File: config.mk
export PLATFORM = asap7
export DESIGN_NAME = ascon_feeder
export DESIGN_NICKNAME = d
export VERILOG_FILES = /design/src/rtl/ascon_feeder.sv
export SDC_FILE = /design/constraint.sdc
export NUM_CORES = 1
export LEC_CHECK = 0
export BUFFER_PORTS_ARGS = -buffer_cell BUFx3_ASAP7_75t_R
export CAP_MARGIN = 20
export CELL_PAD_IN_SITES_DETAIL_PLACEMENT = 0
export CELL_PAD_IN_SITES_GLOBAL_PLACEMENT = 1
export CORE_UTILIZATION = 42
export CORNER = BC
export DETAILED_ROUTE_END_ITERATION = 10
export GPL_ROUTABILITY_DRIVEN = 0
export HOLD_SLACK_MARGIN = 3.0
export PLACE_DENSITY_LB_ADDON = 0.05
export SYNTH_ARGS = -nofsm -noshare
export SYNTH_HDL_FRONTEND = slang
export SYNTH_SLANG_ARGS = --single-unit
File: constraint.sdc
# times in ps, capacitances in fF
create_clock -name clock_i -period 300 [get_ports clock_i]
set_input_delay 0 -clock clock_i [delete_from_list [all_inputs] [get_ports clock_i]]
set_output_delay 0 -clock clock_i [all_outputs]
set_load 3 [all_outputs]
File: src/rtl/ascon_feeder.sv
// Host-side sequencer for the ASCON core: start pulse, A/P1..P3 hand-over, ciphertext buffer, tag capture.
// Optional phase watchdog compiled in with `define ASCON_FEEDER_TIMEOUT_EN.
module ascon_feeder #(
    parameter int TIMEOUT_CYCLES = 64
) (
    input  logic          clock_i,
    input  logic          resetb_i,
    input  logic          go_i,
    input  logic          in_valid_i,
    input  logic [63:0]   in_data_i,
    output logic          in_ready_o,
    output logic          start_o,
    output logic          data_valid_o,
    output logic [63:0]   data_o,
    input  logic          end_initialisation_i,
    input  logic          end_associate_i,
    input  logic          end_cipher1_i,
    input  logic          end_cipher2_i,
    input  logic          end_i,
    input  logic          cipher_valid_i,
    input  logic [63:0]   cipher_i,
    input  logic [127:0]  tag_i,
    output logic          cipher_valid_o,
    output logic [63:0]   cipher_o,
    input  logic          cipher_ready_i,
    output logic [127:0]  tag_o,
    output logic [1:0]    blk_idx_o,
    output logic          busy_o,
    output logic          done_o,
    output logic          error_o
);
    // state     | meaning
    // IDLE      | waiting for go_i
    // START     | start_o pulse to the core
    // WAIT_INIT | waiting for end_initialisation_i
    // REQ       | offering in_ready_o for the next block
    // PULSE     | data_valid_o pulse with the accepted block
    // WAIT_BLK  | waiting for the phase flag of the current block
    // DONE      | done_o pulse, tag captured
    // ERR       | watchdog expired (watchdog build only)
    typedef enum logic [2:0] {
        S_IDLE, S_START, S_WAIT_INIT, S_REQ, S_PULSE, S_WAIT_BLK, S_DONE
`ifdef ASCON_FEEDER_TIMEOUT_EN
        , S_ERR
`endif
    } state_t;

    state_t         state_q, state_d;
    logic [1:0]     blk_idx_q, blk_idx_d;
    logic [63:0]    data_q, data_d;
    logic [127:0]   tag_q, tag_d;
    logic           cbuf_valid_q, cbuf_valid_d;
    logic [63:0]    cbuf_q, cbuf_d;
    logic           flag_hit;
    logic           accept;
    logic           timeout;

    always_comb begin
        flag_hit = 1'b0;
        case (blk_idx_q)
            2'd0:    flag_hit = end_associate_i;
            2'd1:    flag_hit = end_cipher1_i;
            2'd2:    flag_hit = end_cipher2_i;
            default: flag_hit = end_i;
        endcase
    end

    assign accept = in_valid_i & in_ready_o;

`ifdef ASCON_FEEDER_TIMEOUT_EN
    localparam int CW = $clog2(TIMEOUT_CYCLES + 1);
    logic [CW-1:0] cnt_q, cnt_d;
    logic          err_q, err_d;
    logic          waiting;

    // Counter restarts from zero on every entry into a wait state.
    assign waiting = (state_q == S_WAIT_INIT) || (state_q == S_WAIT_BLK);
    assign cnt_d   = waiting ? CW'(cnt_q + 1'b1) : '0;
    assign timeout = cnt_q == CW'(TIMEOUT_CYCLES);
    assign error_o = err_q;
`else
    assign timeout = 1'b0;
    assign error_o = 1'b0;
`endif

    always_comb begin
        state_d   = state_q;
        blk_idx_d = blk_idx_q;
        data_d    = data_q;
        tag_d     = tag_q;
`ifdef ASCON_FEEDER_TIMEOUT_EN
        err_d     = err_q;
`endif
        case (state_q)
            S_IDLE: if (go_i) begin
                blk_idx_d = 2'd0;
                tag_d     = '0;
`ifdef ASCON_FEEDER_TIMEOUT_EN
                err_d     = 1'b0;
`endif
                state_d   = S_START;
            end
            S_START: state_d = S_WAIT_INIT;
            S_WAIT_INIT: begin
                if (end_initialisation_i) begin
                    state_d = S_REQ;
                end else if (timeout) begin
`ifdef ASCON_FEEDER_TIMEOUT_EN
                    err_d   = 1'b1;
                    state_d = S_ERR;
`endif
                end
            end
            S_REQ: if (accept) begin
                data_d  = in_data_i;
                state_d = S_PULSE;
            end
            S_PULSE: state_d = S_WAIT_BLK;
            S_WAIT_BLK: begin
                if (flag_hit) begin
                    if (blk_idx_q == 2'd3) begin
                        tag_d   = tag_i;
                        state_d = S_DONE;
                    end else begin
                        blk_idx_d = blk_idx_q + 2'd1;
                        state_d   = S_REQ;
                    end
                end else if (timeout) begin
`ifdef ASCON_FEEDER_TIMEOUT_EN
                    err_d   = 1'b1;
                    state_d = S_ERR;
`endif
                end
            end
            S_DONE: state_d = S_IDLE;
`ifdef ASCON_FEEDER_TIMEOUT_EN
            S_ERR: if (go_i) begin
                err_d   = 1'b0;
                state_d = S_IDLE;
            end
`endif
            default: state_d = S_IDLE;
        endcase
    end

    // Single-entry ciphertext buffer; a fill in the pop cycle wins.
    always_comb begin
        cbuf_valid_d = cbuf_valid_q;
        cbuf_d       = cbuf_q;
        if (cbuf_valid_q && cipher_ready_i) cbuf_valid_d = 1'b0;
        if (cipher_valid_i && (state_q != S_IDLE)) begin
            cbuf_valid_d = 1'b1;
            cbuf_d       = cipher_i;
        end
    end

    always_ff @(posedge clock_i or negedge resetb_i) begin
        if (!resetb_i) begin
            state_q      <= S_IDLE;
            blk_idx_q    <= 2'd0;
            data_q       <= '0;
            tag_q        <= '0;
            cbuf_valid_q <= 1'b0;
            cbuf_q       <= '0;
        end else begin
            state_q      <= state_d;
            blk_idx_q    <= blk_idx_d;
            data_q       <= data_d;
            tag_q        <= tag_d;
            cbuf_valid_q <= cbuf_valid_d;
            cbuf_q       <= cbuf_d;
        end
    end

`ifdef ASCON_FEEDER_TIMEOUT_EN
    always_ff @(posedge clock_i or negedge resetb_i) begin
        if (!resetb_i) begin
            cnt_q <= '0;
            err_q <= 1'b0;
        end else begin
            cnt_q <= cnt_d;
            err_q <= err_d;
        end
    end
`endif

    // The core cannot stall, so no block is offered while ciphertext is pending.
    assign in_ready_o     = (state_q == S_REQ) && !cbuf_valid_q;
    assign start_o        = state_q == S_START;
    assign data_valid_o   = state_q == S_PULSE;
    assign done_o         = state_q == S_DONE;
    assign busy_o         = state_q != S_IDLE;
    assign data_o         = data_q;
    assign tag_o          = tag_q;
    assign blk_idx_o      = blk_idx_q;
    assign cipher_valid_o = cbuf_valid_q;
    assign cipher_o       = cbuf_q;

endmodule

# Yosys cells after proc, flatten, opt, wreduce, memory -nomap -nowiden
# Index checks and enable logic that the tools add are counted.
totals:
  register_bits: 262
  latch_bits: 0
  mem_bits_rw: 0
  rom_bits: 0
  in_bits: 267
  out_inout_bits: 265
  n_memories: 0
classes:
  n_addsub: 1
  mul: 0
  n_div: 0
  n_lt_le_gt_ge: 0
  eq_ne: 15
  shifts: 0
  mux: 17
  bitwise_logic: 1
  reduce_logical: 13
op_table:
  columns: ["cell", "n"]
  rows:
  - ["$mux 128", 3]
  - ["$pmux 128 s2", 1]
  - ["$pmux 3 s6", 1]
  - ["$mux 3", 5]
  - ["$ne 2x2->1 const B", 6]
  - ["$reduce_and 4->1", 3]
  - ["$eq 3x3->1 const B", 3]
  - ["$eq 3x2->1 const B", 2]
  - ["$mux 2", 3]
  - ["$eq 2x2->1 const B", 2]
  - ["$pmux 2 s2", 1]
  - ["$reduce_bool 2->1", 2]
  - ["$eq 3x1->1 const B", 1]
  - ["$logic_and 1x1->1", 3]
  - ["$logic_not 3->1", 1]
  - ["$pmux 1 s3", 1]
  - ["$reduce_bool 3->1", 1]
  - ["$add 2x1->2 const B", 1]
  - ["$eq 2x1->1 const B", 1]
  - ["$logic_not 2->1", 1]
  - ["$mux 1", 2]
  - ["$reduce_and 2->1", 1]
  - ["$and 1x1->1", 1]
  - ["$logic_not 1->1", 1]

# Longest topological paths before layout
# Gate-level depths: netlist of run 1.
depth:
  word_depth: 5
  depth_mapped: 9
  ltp_nobuf: 5

# Worst setup path before layout of run 1
# OpenSTA, ideal clock, no wires.
synth_timing:
  kind: "flip-flop to flip-flop"
  startpoint: "register state_q[2]"
  endpoint: "register tag_q[107], in the netlist tag_o[107]"
  t_arrival_ps: 193.6
  required_time_ps: 284.7
  slack_ps: 91.2
  path_stages_with_launch: 9
  path_buffers: 3
  synth_period_minus_slack_ps: 208.8
  path_cell_list: "DFFASRHQNx1 > INVx1 > AND3x1 > OA21x2 > BUFx6f > NOR2x1 > BUFx3 > BUFx6f > OAI21x1"
synth_via:
  elab_chain_len: 3
synth_rtl:
  columns: ["item", "line_no", "source"]
  rows:
  - ["start: declaration", "48", "state_t state_q, state_d;"]
  - ["start signal: assignment", "166", "state_q <= state_d;"]
  - ["$eq 3x3->1 / $logic_not 3->1 (equally long branches)", "94", "case (state_q)"]
  - ["$ne 2x2->1 (no line) / $reduce_bool 2->1 (equally long branches)", null, null]
  - ["$reduce_and 4->1 (no line)", null, null]
  - ["end signal: assignment", "169", "tag_q <= tag_d;"]
  - ["end: declaration", "51", "logic [127:0] tag_q, tag_d;"]
# Several ways; a longest one is shown, not always the timed one.
# A chain may end at the register's enable or synchronous reset.

# Worst setup path in the final report of run 1
layout_timing:
  startpoint: "register state_q[0]"
  endpoint: "register tag_q[17], in the netlist tag_o[17]"
# Same word-level chain as after synthesis.

==> results by group, run 1 <==
Outcome
  – Status: finished with violations
  – Failing checks: negative hold slack

Pwr
  – Combinational Power Share: 50.5%
  – Max IR drop VDD: 6.661 mV
  – Pwr/cell area: 18,430 nW/um^2
  – Net switching power: 0.002085 W
  – Share of power burned in registers: 29.4%
  – Power Internal: 0.003789 W
  – Clock share of power: 20.1%
  – Switch share: 35.50%
  – PnR Total Power: 0.005874 W
  – LEAKAGE: 177.3 nW

Clock network
  – Post-CTS sizing: 0
  – CTS clk-pin slew, worst paths: 12 ps
  – TritonCTS buffer count: 31
  – Clock Path Buffers: 3
  – Clock H-tree levels: 1
  – Post-CTS repair timing setup buffer count: 0
  – Clock Latency Late Sink: 77 ps
  – CTS Sinks: 262
  – CTS tree: done
  – Clock Root Buffer: BUFx4

Yosys
  – Post-synthesis cell type count: 23
  – Main combinational cell family by area after synthesis: compound AO/OA/AOI/OAI gates
  – Sequential area share after synthesis: 55.00%
  – Syn Area/Cell: 0.1378 sq um
  – Cells after Synth: 1,310
  – XOR/XNOR Fraction of Synth Area: 0%
  – Async set-reset flop share out of synthesis: 100.0%
  – Simple-gate area share of the yosys netlist: 14.71%
  – Adder-cell share of the synthesized area: 0%
  – Synth Flop Type: DFFASRHQNx1
  – Synth warn: 1
  – Post-synth design cell area: 180.6 sq um
  – Compound-gate portion of the synthesized area: 15.53%
  – Post-synthesis register bit count: 262

Routing
  – Total number of vias: 19,180
  – Drt total wl: 6059 um
  – Detail Route Antenna Nets: 0
  – Vias per cell: 5.927
  – Initial DRC count: 347
  – DR WL/cell: 1.872 um
  – DRC violations left: 0
  – Initial DRT Pass Iterations: 4

Die
  – DIE HEIGHT: 22.73 um
  – Floorplan row count: 76
  – Starting Density: 42.55%
  – DIE WIDTH: 22.73 um
  – Die area: 516.8 sq um
  – Core area: 424.4 sq um
  – Top-level I/O count: 532

Setup path
  – Reg2Reg Depth: 8
  – CP Capture Type: register
  – Critical Path Source: state_q[0]
  – Most used cell, CP: BUFx2
  – Crit path kind: reg -> reg
  – CP Cell Sequence: INVx1 > AND3x1 > OA21x2 > BUFx24 > OR4x1 > BUFx2 > OAI21x1 > BUFx2
  – R2R Setup Slk: 2 ps
  – Critical-path top delay cell: DFFASRHQNx1
  – RR Endpoint: tag_o[17]
  – Crit path arrival time: 360 ps
  – Delay of the slowest critical-path stage: 69 ps
  – Crit path max fanout: 80
  – Worst setup endpoint: tag_o[17]
  – Critical path required time: 362 ps
  – Worst r2r src: state_q[0]
  – Critical Path Source Type: register

Global route
  – GRT Total Usage: 12.62%
  – Largest net degree at the start of global routing: 81
  – Vias in the first global route: 15,754
  – First-pass GRT wire length: 8324 um
  – Aggregate global routing overflow: 0

Timing
  – Fmax: 3353 MHz
  – Final worst-path cycle share: 99.41%
  – Maximum clock skew at final layout: 5.791 ps
  – Final Setup Violations: 0
  – Worst rel slew slack: 59.24%
  – Worst-Margin Slew: 130.4 ps
  – Slew Viols, Final: 0
  – Final setup TNS: 0 ps
  – Final min period: 298.2 ps
  – Final Hold Fails: 157
  – Hold_ws: -57.84 ps

Job
  – Max-Cap Viols: 0

Finish
  – Area grow syn2layout: 76.48%
  – # nets final: 3,327
  – Share of layout cells above drive strength 1: 54.77%
  – Ant. Diodes: 0

Placed design
  – PortBufs: 530
  – Hpwl dp: 3830 um

Worst hold path
  – Hold WC Path Type: in -> reg
-- synth_stat cells, types with 4 or more instances --
library cell	instances	area share [%]
AO21x1	133	6.4
AND2x2	68	3.3
OAI21x1	130	8.4
BUFx12f	7	1.0
OR4x1	131	7.4
BUFx6f	5	0.40
BUFx3	6	0.29
INVx1	393	9.5
NOR2x1	4	0.19
AND3x1	69	3.3
BUFx2	69	2.8
DFFASRHQNx1	262	55
BUFx4f	10	0.65
NAND2x1	6	0.29
OA211x2	4	0.26
-- sequential cells by signal (all words and copies together) (netlist names) --
name,flops
cipher_o,64
blk_idx_o,2
tag_o,128
cipher_valid_o,1
state_q,3
data_o,64
-- power by group through the flow --
| stage | combinational [W] | sequential (W) | clock [W] |
|---|---|---|---|
| detailed placement | 0.00236 | 0.00175 | 0 |
| finish | 0.00297 | 0.00173 | 0.00118 |
| floorplan | 0.00157 | 0.00171 | 0 |
| global placement | 0.00236 | 0.00174 | 0 |
| global route | 0.00309 | 0.00174 | 0.00123 |
| CTS | 0.00266 | 0.00172 | 0.00119 |
-- placed cells by master (no fill, tap or decap) --
master       count
OR3x2            1
NOR3x1           1
BUFx4            3
AO21x2           1
BUFx5            1
BUFx3          544
INVx4            1
TIEHIx1        262
BUFx24           2
AOI21x1          2
NOR2x2           1
INVx1          393
TIELOx1          1
INVx3            2
NOR2x1           3
AND2x2          68
OA21x2           3
AND3x1          69
OA211x2          4
AO21x1         132
BUFx8           40
DFFASRHQNx1    262
BUFx6f          11
AO32x1           2
BUFx2         1005
BUFx12           1
OR3x1            1
OAI21x1        130
NAND2x1          6
OR4x1          131
BUFx16f          1
-- what timing repair did --
action,in CTS,in global routing
endpoints found under the hold margin,490,282
hold buffers,451,543
setup endpoints to repair,0,0
-- worst max-delay path: cells and delay by family, from the launching register on --
| family | cells | cell delay (ps) |
|---|---|---|
| AND/OR/NAND/NOR | 2 | 58 |
| AO/OA/AOI/OAI | 2 | 34 |
| buffers and inverters | 4 | 89 |
| flip-flops | 1 | 69 |
-- cell families after synthesis --
logic type / Yosys count
buffers and inverters: 491
and+or+nand+nor: 281
AOI/OAI and AO/OA: 274
DFF: 262
other: 2
-- layer usage --
metal | GRT usage (%) | up-vias | routed length, um
M2 | 26.12 | 10049 | 1813
M4 | 7.442 | 358 | 964
M6 | 0 | 0 | 0
M3 | 24.53 | 1461 | 2941
M5 | 4.449 | 0 | 339
M7 | 0 | - | 0
M1 | - | 7312 | -
-- through the flow --
stage               cells  setup slack (ps)  util [%]  area (sq um)
floorplan            1571             91.16         -         192.0
global placement     2184             42.17     55.94         237.4
detailed placement   2184             39.25     55.94         237.4
CTS                  2692             19.35     65.69         278.8
global route         3236            -1.715     75.09         318.7
finish               3236             1.766     75.09         318.7
-- final cells by class --
cell class	instances	area, sq um
clock buffer	55	8.340
clock inverter	2	0.1458
fill	2159	105.7
inverter	394	17.28
multi-input combinational	555	54.69
sequential	262	99.32
tap	152	4.432
tie	263	11.50
timing repair buffer	1553	123.0
-- worst min path at each step --
stage	startpoint	end	slack, ps	cells after the start
6_report	tag_i[87]	tag_o[87]	-58	4
5_1_grt	cipher_i[9]	cipher_o[9]	-62	3
4_1_cts	cipher_i[31]	cipher_o[31]	-63	3
3_5_place_dp	cipher_ready_i	cipher_valid_o	7	2
3_3_place_gp	cipher_ready_i	cipher_valid_o	7	2
2_1_floorplan	resetb_i	blk_idx_o[0]	-17	0
Note: power is estimated with default switching activity, not from simulation.
==> run 2: changes to the inputs <==
MAX_ROUTING_LAYER = M5   (was default)
==> run 2 against run 1 <==
The run still ends with negative hold slack unresolved. Final cell count about the same. Critical endpoint is now tag_o[77]. Utilization shrank 0.22 points. Total power is 0.17% lower. Via count is 0.91% lower. Highest routed layer unchanged. Critical path type unchanged. Largest power group unchanged. Critical path depth shrank 1. Non-clock buffer count down 3. Sequential power about the same.
==> results by group, run 2 (synthesis results as in run 1) <==
Clock network
  – TritonCTS buffer count: 31 (unchanged)
  – CTS Sinks: 262 (unchanged)
  – CTS clk-pin slew, worst paths: 12 ps (about the same)
  – Clock H-tree levels: 1 (unchanged)
  – CTS tree: done
  – Clock Latency Late Sink: 77 ps (about the same)
  – Clock Root Buffer: BUFx4
  – Clock Path Buffers: 3 (unchanged)

Placed design
  – Post-Place Setup Slack: 51.52 ps (+12.27 ps)
  – PortBufs: 530 (unchanged)
  – Hpwl dp: 3834 um (about the same)
  – Post-DP Area: 236.5 sq um (-0.38%)

Finish
  – Post-route cell area: 317.8 sq um (-0.29%)
  – Area grow syn2layout: 75.97%
  – Max FFs per register: 128 (unchanged)
  – Share of layout cells above drive strength 1: 54.72% (about the same)
  – # nets final: 3,324 (-0.090%)
  – Final core utilization: 74.87% (-0.22 points)
  – Most common cell after layout, fill and taps aside: BUFx2
  – Ant. Diodes: 0 (unchanged)
  – Commonest cells after routing, fill and taps aside: BUFx2, BUFx3, INVx1, DFFASRHQNx1, TIEHIx1

Setup path
  – Delay of the slowest critical-path stage: 65 ps (-4 ps)
  – Crit path kind: reg -> reg
  – Most used cell, CP: BUFx2
  – Critical-path top delay cell: DFFASRHQNx1
  – Crit path max-delay family: compound AO/OA/AOI/OAI gates
  – CP Cell Sequence: OA211x2 > OA21x2 > BUFx3 > OR4x1 > BUFx2 > OAI21x1 > BUFx2
  – Buffers plus inverters on the worst setup path: 3 (-1)
  – R2R Setup Slk: 6 ps (+5 ps)
  – Critical Path Source Type: register
  – Crit path arrival time: 357 ps (-4 ps)
  – Critical path required time: 363 ps (about the same)
  – CP Capture Type: register
  – Crit path max fanout: 46 (-43%)

Timing
  – Final setup TNS: 0 ps (unchanged)
  – Slew Viols, Final: 0 (unchanged)
  – Final Setup Violations: 0 (unchanged)
  – Final min period: 293.6 ps (-4.609 ps)
  – Final Hold Fails: 270 (+72%)
  – Final worst-path cycle share: 97.88% (-1.5 points)
  – Maximum clock skew at final layout: 5.991 ps (+0.2000 ps)
  – Worst-Margin Slew: 211.3 ps (+80.84 ps)
  – Worst rel slew slack: 33.97% (-25 points)
  – RSZ-0062 raised after global routing: no
  – Fmax: 3406 MHz (+1.6%)
  – Hold_ws: -56.89 ps (+0.9505 ps)
  – Slack of the critical path: 6.375 ps (+4.609 ps)

Routing
  – DRC violations left: 0 (unchanged)
  – Drt total wl: 5999 um (-0.99%)
  – Detail Route Antenna Nets: 0 (unchanged)
  – Initial DRC count: 419 (+21%)
  – Initial DRT Pass Iterations: 4 (unchanged)
  – Vias per cell: 5.878 (-0.82%)
  – DR WL/cell: 1.856 um (-0.90%)
  – Total number of vias: 19,005 (-0.91%)

Pwr
  – Pwr/cell area: 18,460 nW/um^2 (+0.12%)
  – Max IR drop VDD: 6.697 mV (+0.55%)
  – LEAKAGE: 176.3 nW (-0.54%)

Die
  – DIE WIDTH: 22.73 um (unchanged)
  – Die area: 516.8 sq um (unchanged)
  – Core area: 424.4 sq um (unchanged)
  – Top-level I/O count: 532 (unchanged)
  – Floorplan row count: 76 (unchanged)
  – DIE HEIGHT: 22.73 um (unchanged)
  – Starting Density: 42.55% (unchanged)

Global route
  – Aggregate global routing overflow: 0 (unchanged)
  – Vias in the first global route: 15,896 (+0.90%)
  – First-pass GRT wire length: 8384 um (+0.72%)
  – Largest net degree at the start of global routing: 79 (-2.5%)
  – GRT Total Usage: 16.59% (+4.0 points)

Outcome
  – Status: finished with violations
  – Failing checks: negative hold slack

Worst hold path
  – Hold WC Path Type: in -> reg

Job
  – Max-Cap Viols: 0 (unchanged)
## run 2: final timing paths
path / end / start / cells after the start
max: tag_o[77] / blk_idx_o[1] / 7
min: tag_o[33] / tag_i[33] / 4
max reg2reg: tag_o[77] / blk_idx_o[1] / 7
min reg2reg: tag_o[89] / tag_o[89] / 1
max in group asynchronous: tag_o[126] / resetb_i / 4
min in group asynchronous: cipher_o[36] / resetb_i / 3
## run 2: metrics by stage
stage / instances / power [W]
2_1_floorplan: 1571 / 0.003284
3_3_place_gp: 2183 / 0.004090
3_5_place_dp: 2183 / 0.004098
4_1_cts: 2692 / 0.005590
5_1_grt: 3233 / 0.006053
6_report: 3233 / 0.005864
## run 2: what timing repair did
action | CTS | global route
endpoints found under the setup margin | 0 | 1
setup buffers | 0 | 0
hold buffers | 452 | 541
endpoints found under the hold margin | 474 | 400
## run 2: worst reg2reg max path: stages, from the launching register on
cell         delay [ps]
DFFASRHQNx1          65
OA211x2              42
OA21x2               32
BUFx3                40
OR4x1                63
BUFx2                17
OAI21x1               5
BUFx2                16
## run 2: layout make-up
| cell class | instances | area, sq um |
|---|---|---|
| tap | 152 | 4.432 |
| multi-input combinational | 555 | 54.69 |
| clock buffer | 56 | 8.675 |
| sequential | 262 | 99.32 |
| tie | 263 | 11.50 |
| inverter | 394 | 17.28 |
| fill | 2169 | 106.6 |
| clock inverter | 1 | 0.07290 |
| timing repair buffer | 1550 | 121.8 |
## run 2: routing by layer
metal | global-route usage [%] | wire [um] | share of wire, % | vias to the layer above
M4 | 6.897 | 887 | 15 | 355
M3 | 24.68 | 2904 | 48 | 1395
M5 | 4.709 | 368 | 6.1 | 0
M1 | - | - | - | 7306
M7 | - | 0 | 0 | -
M6 | - | 0 | 0 | 0
M2 | 26.72 | 1839 | 31 | 9949
## run 2: power by group
group          switching, W  total [W]  internal, W
logic               0.00142    0.00293      0.00151
clock network      0.000481    0.00121     0.000728
registers          0.000172    0.00173      0.00155
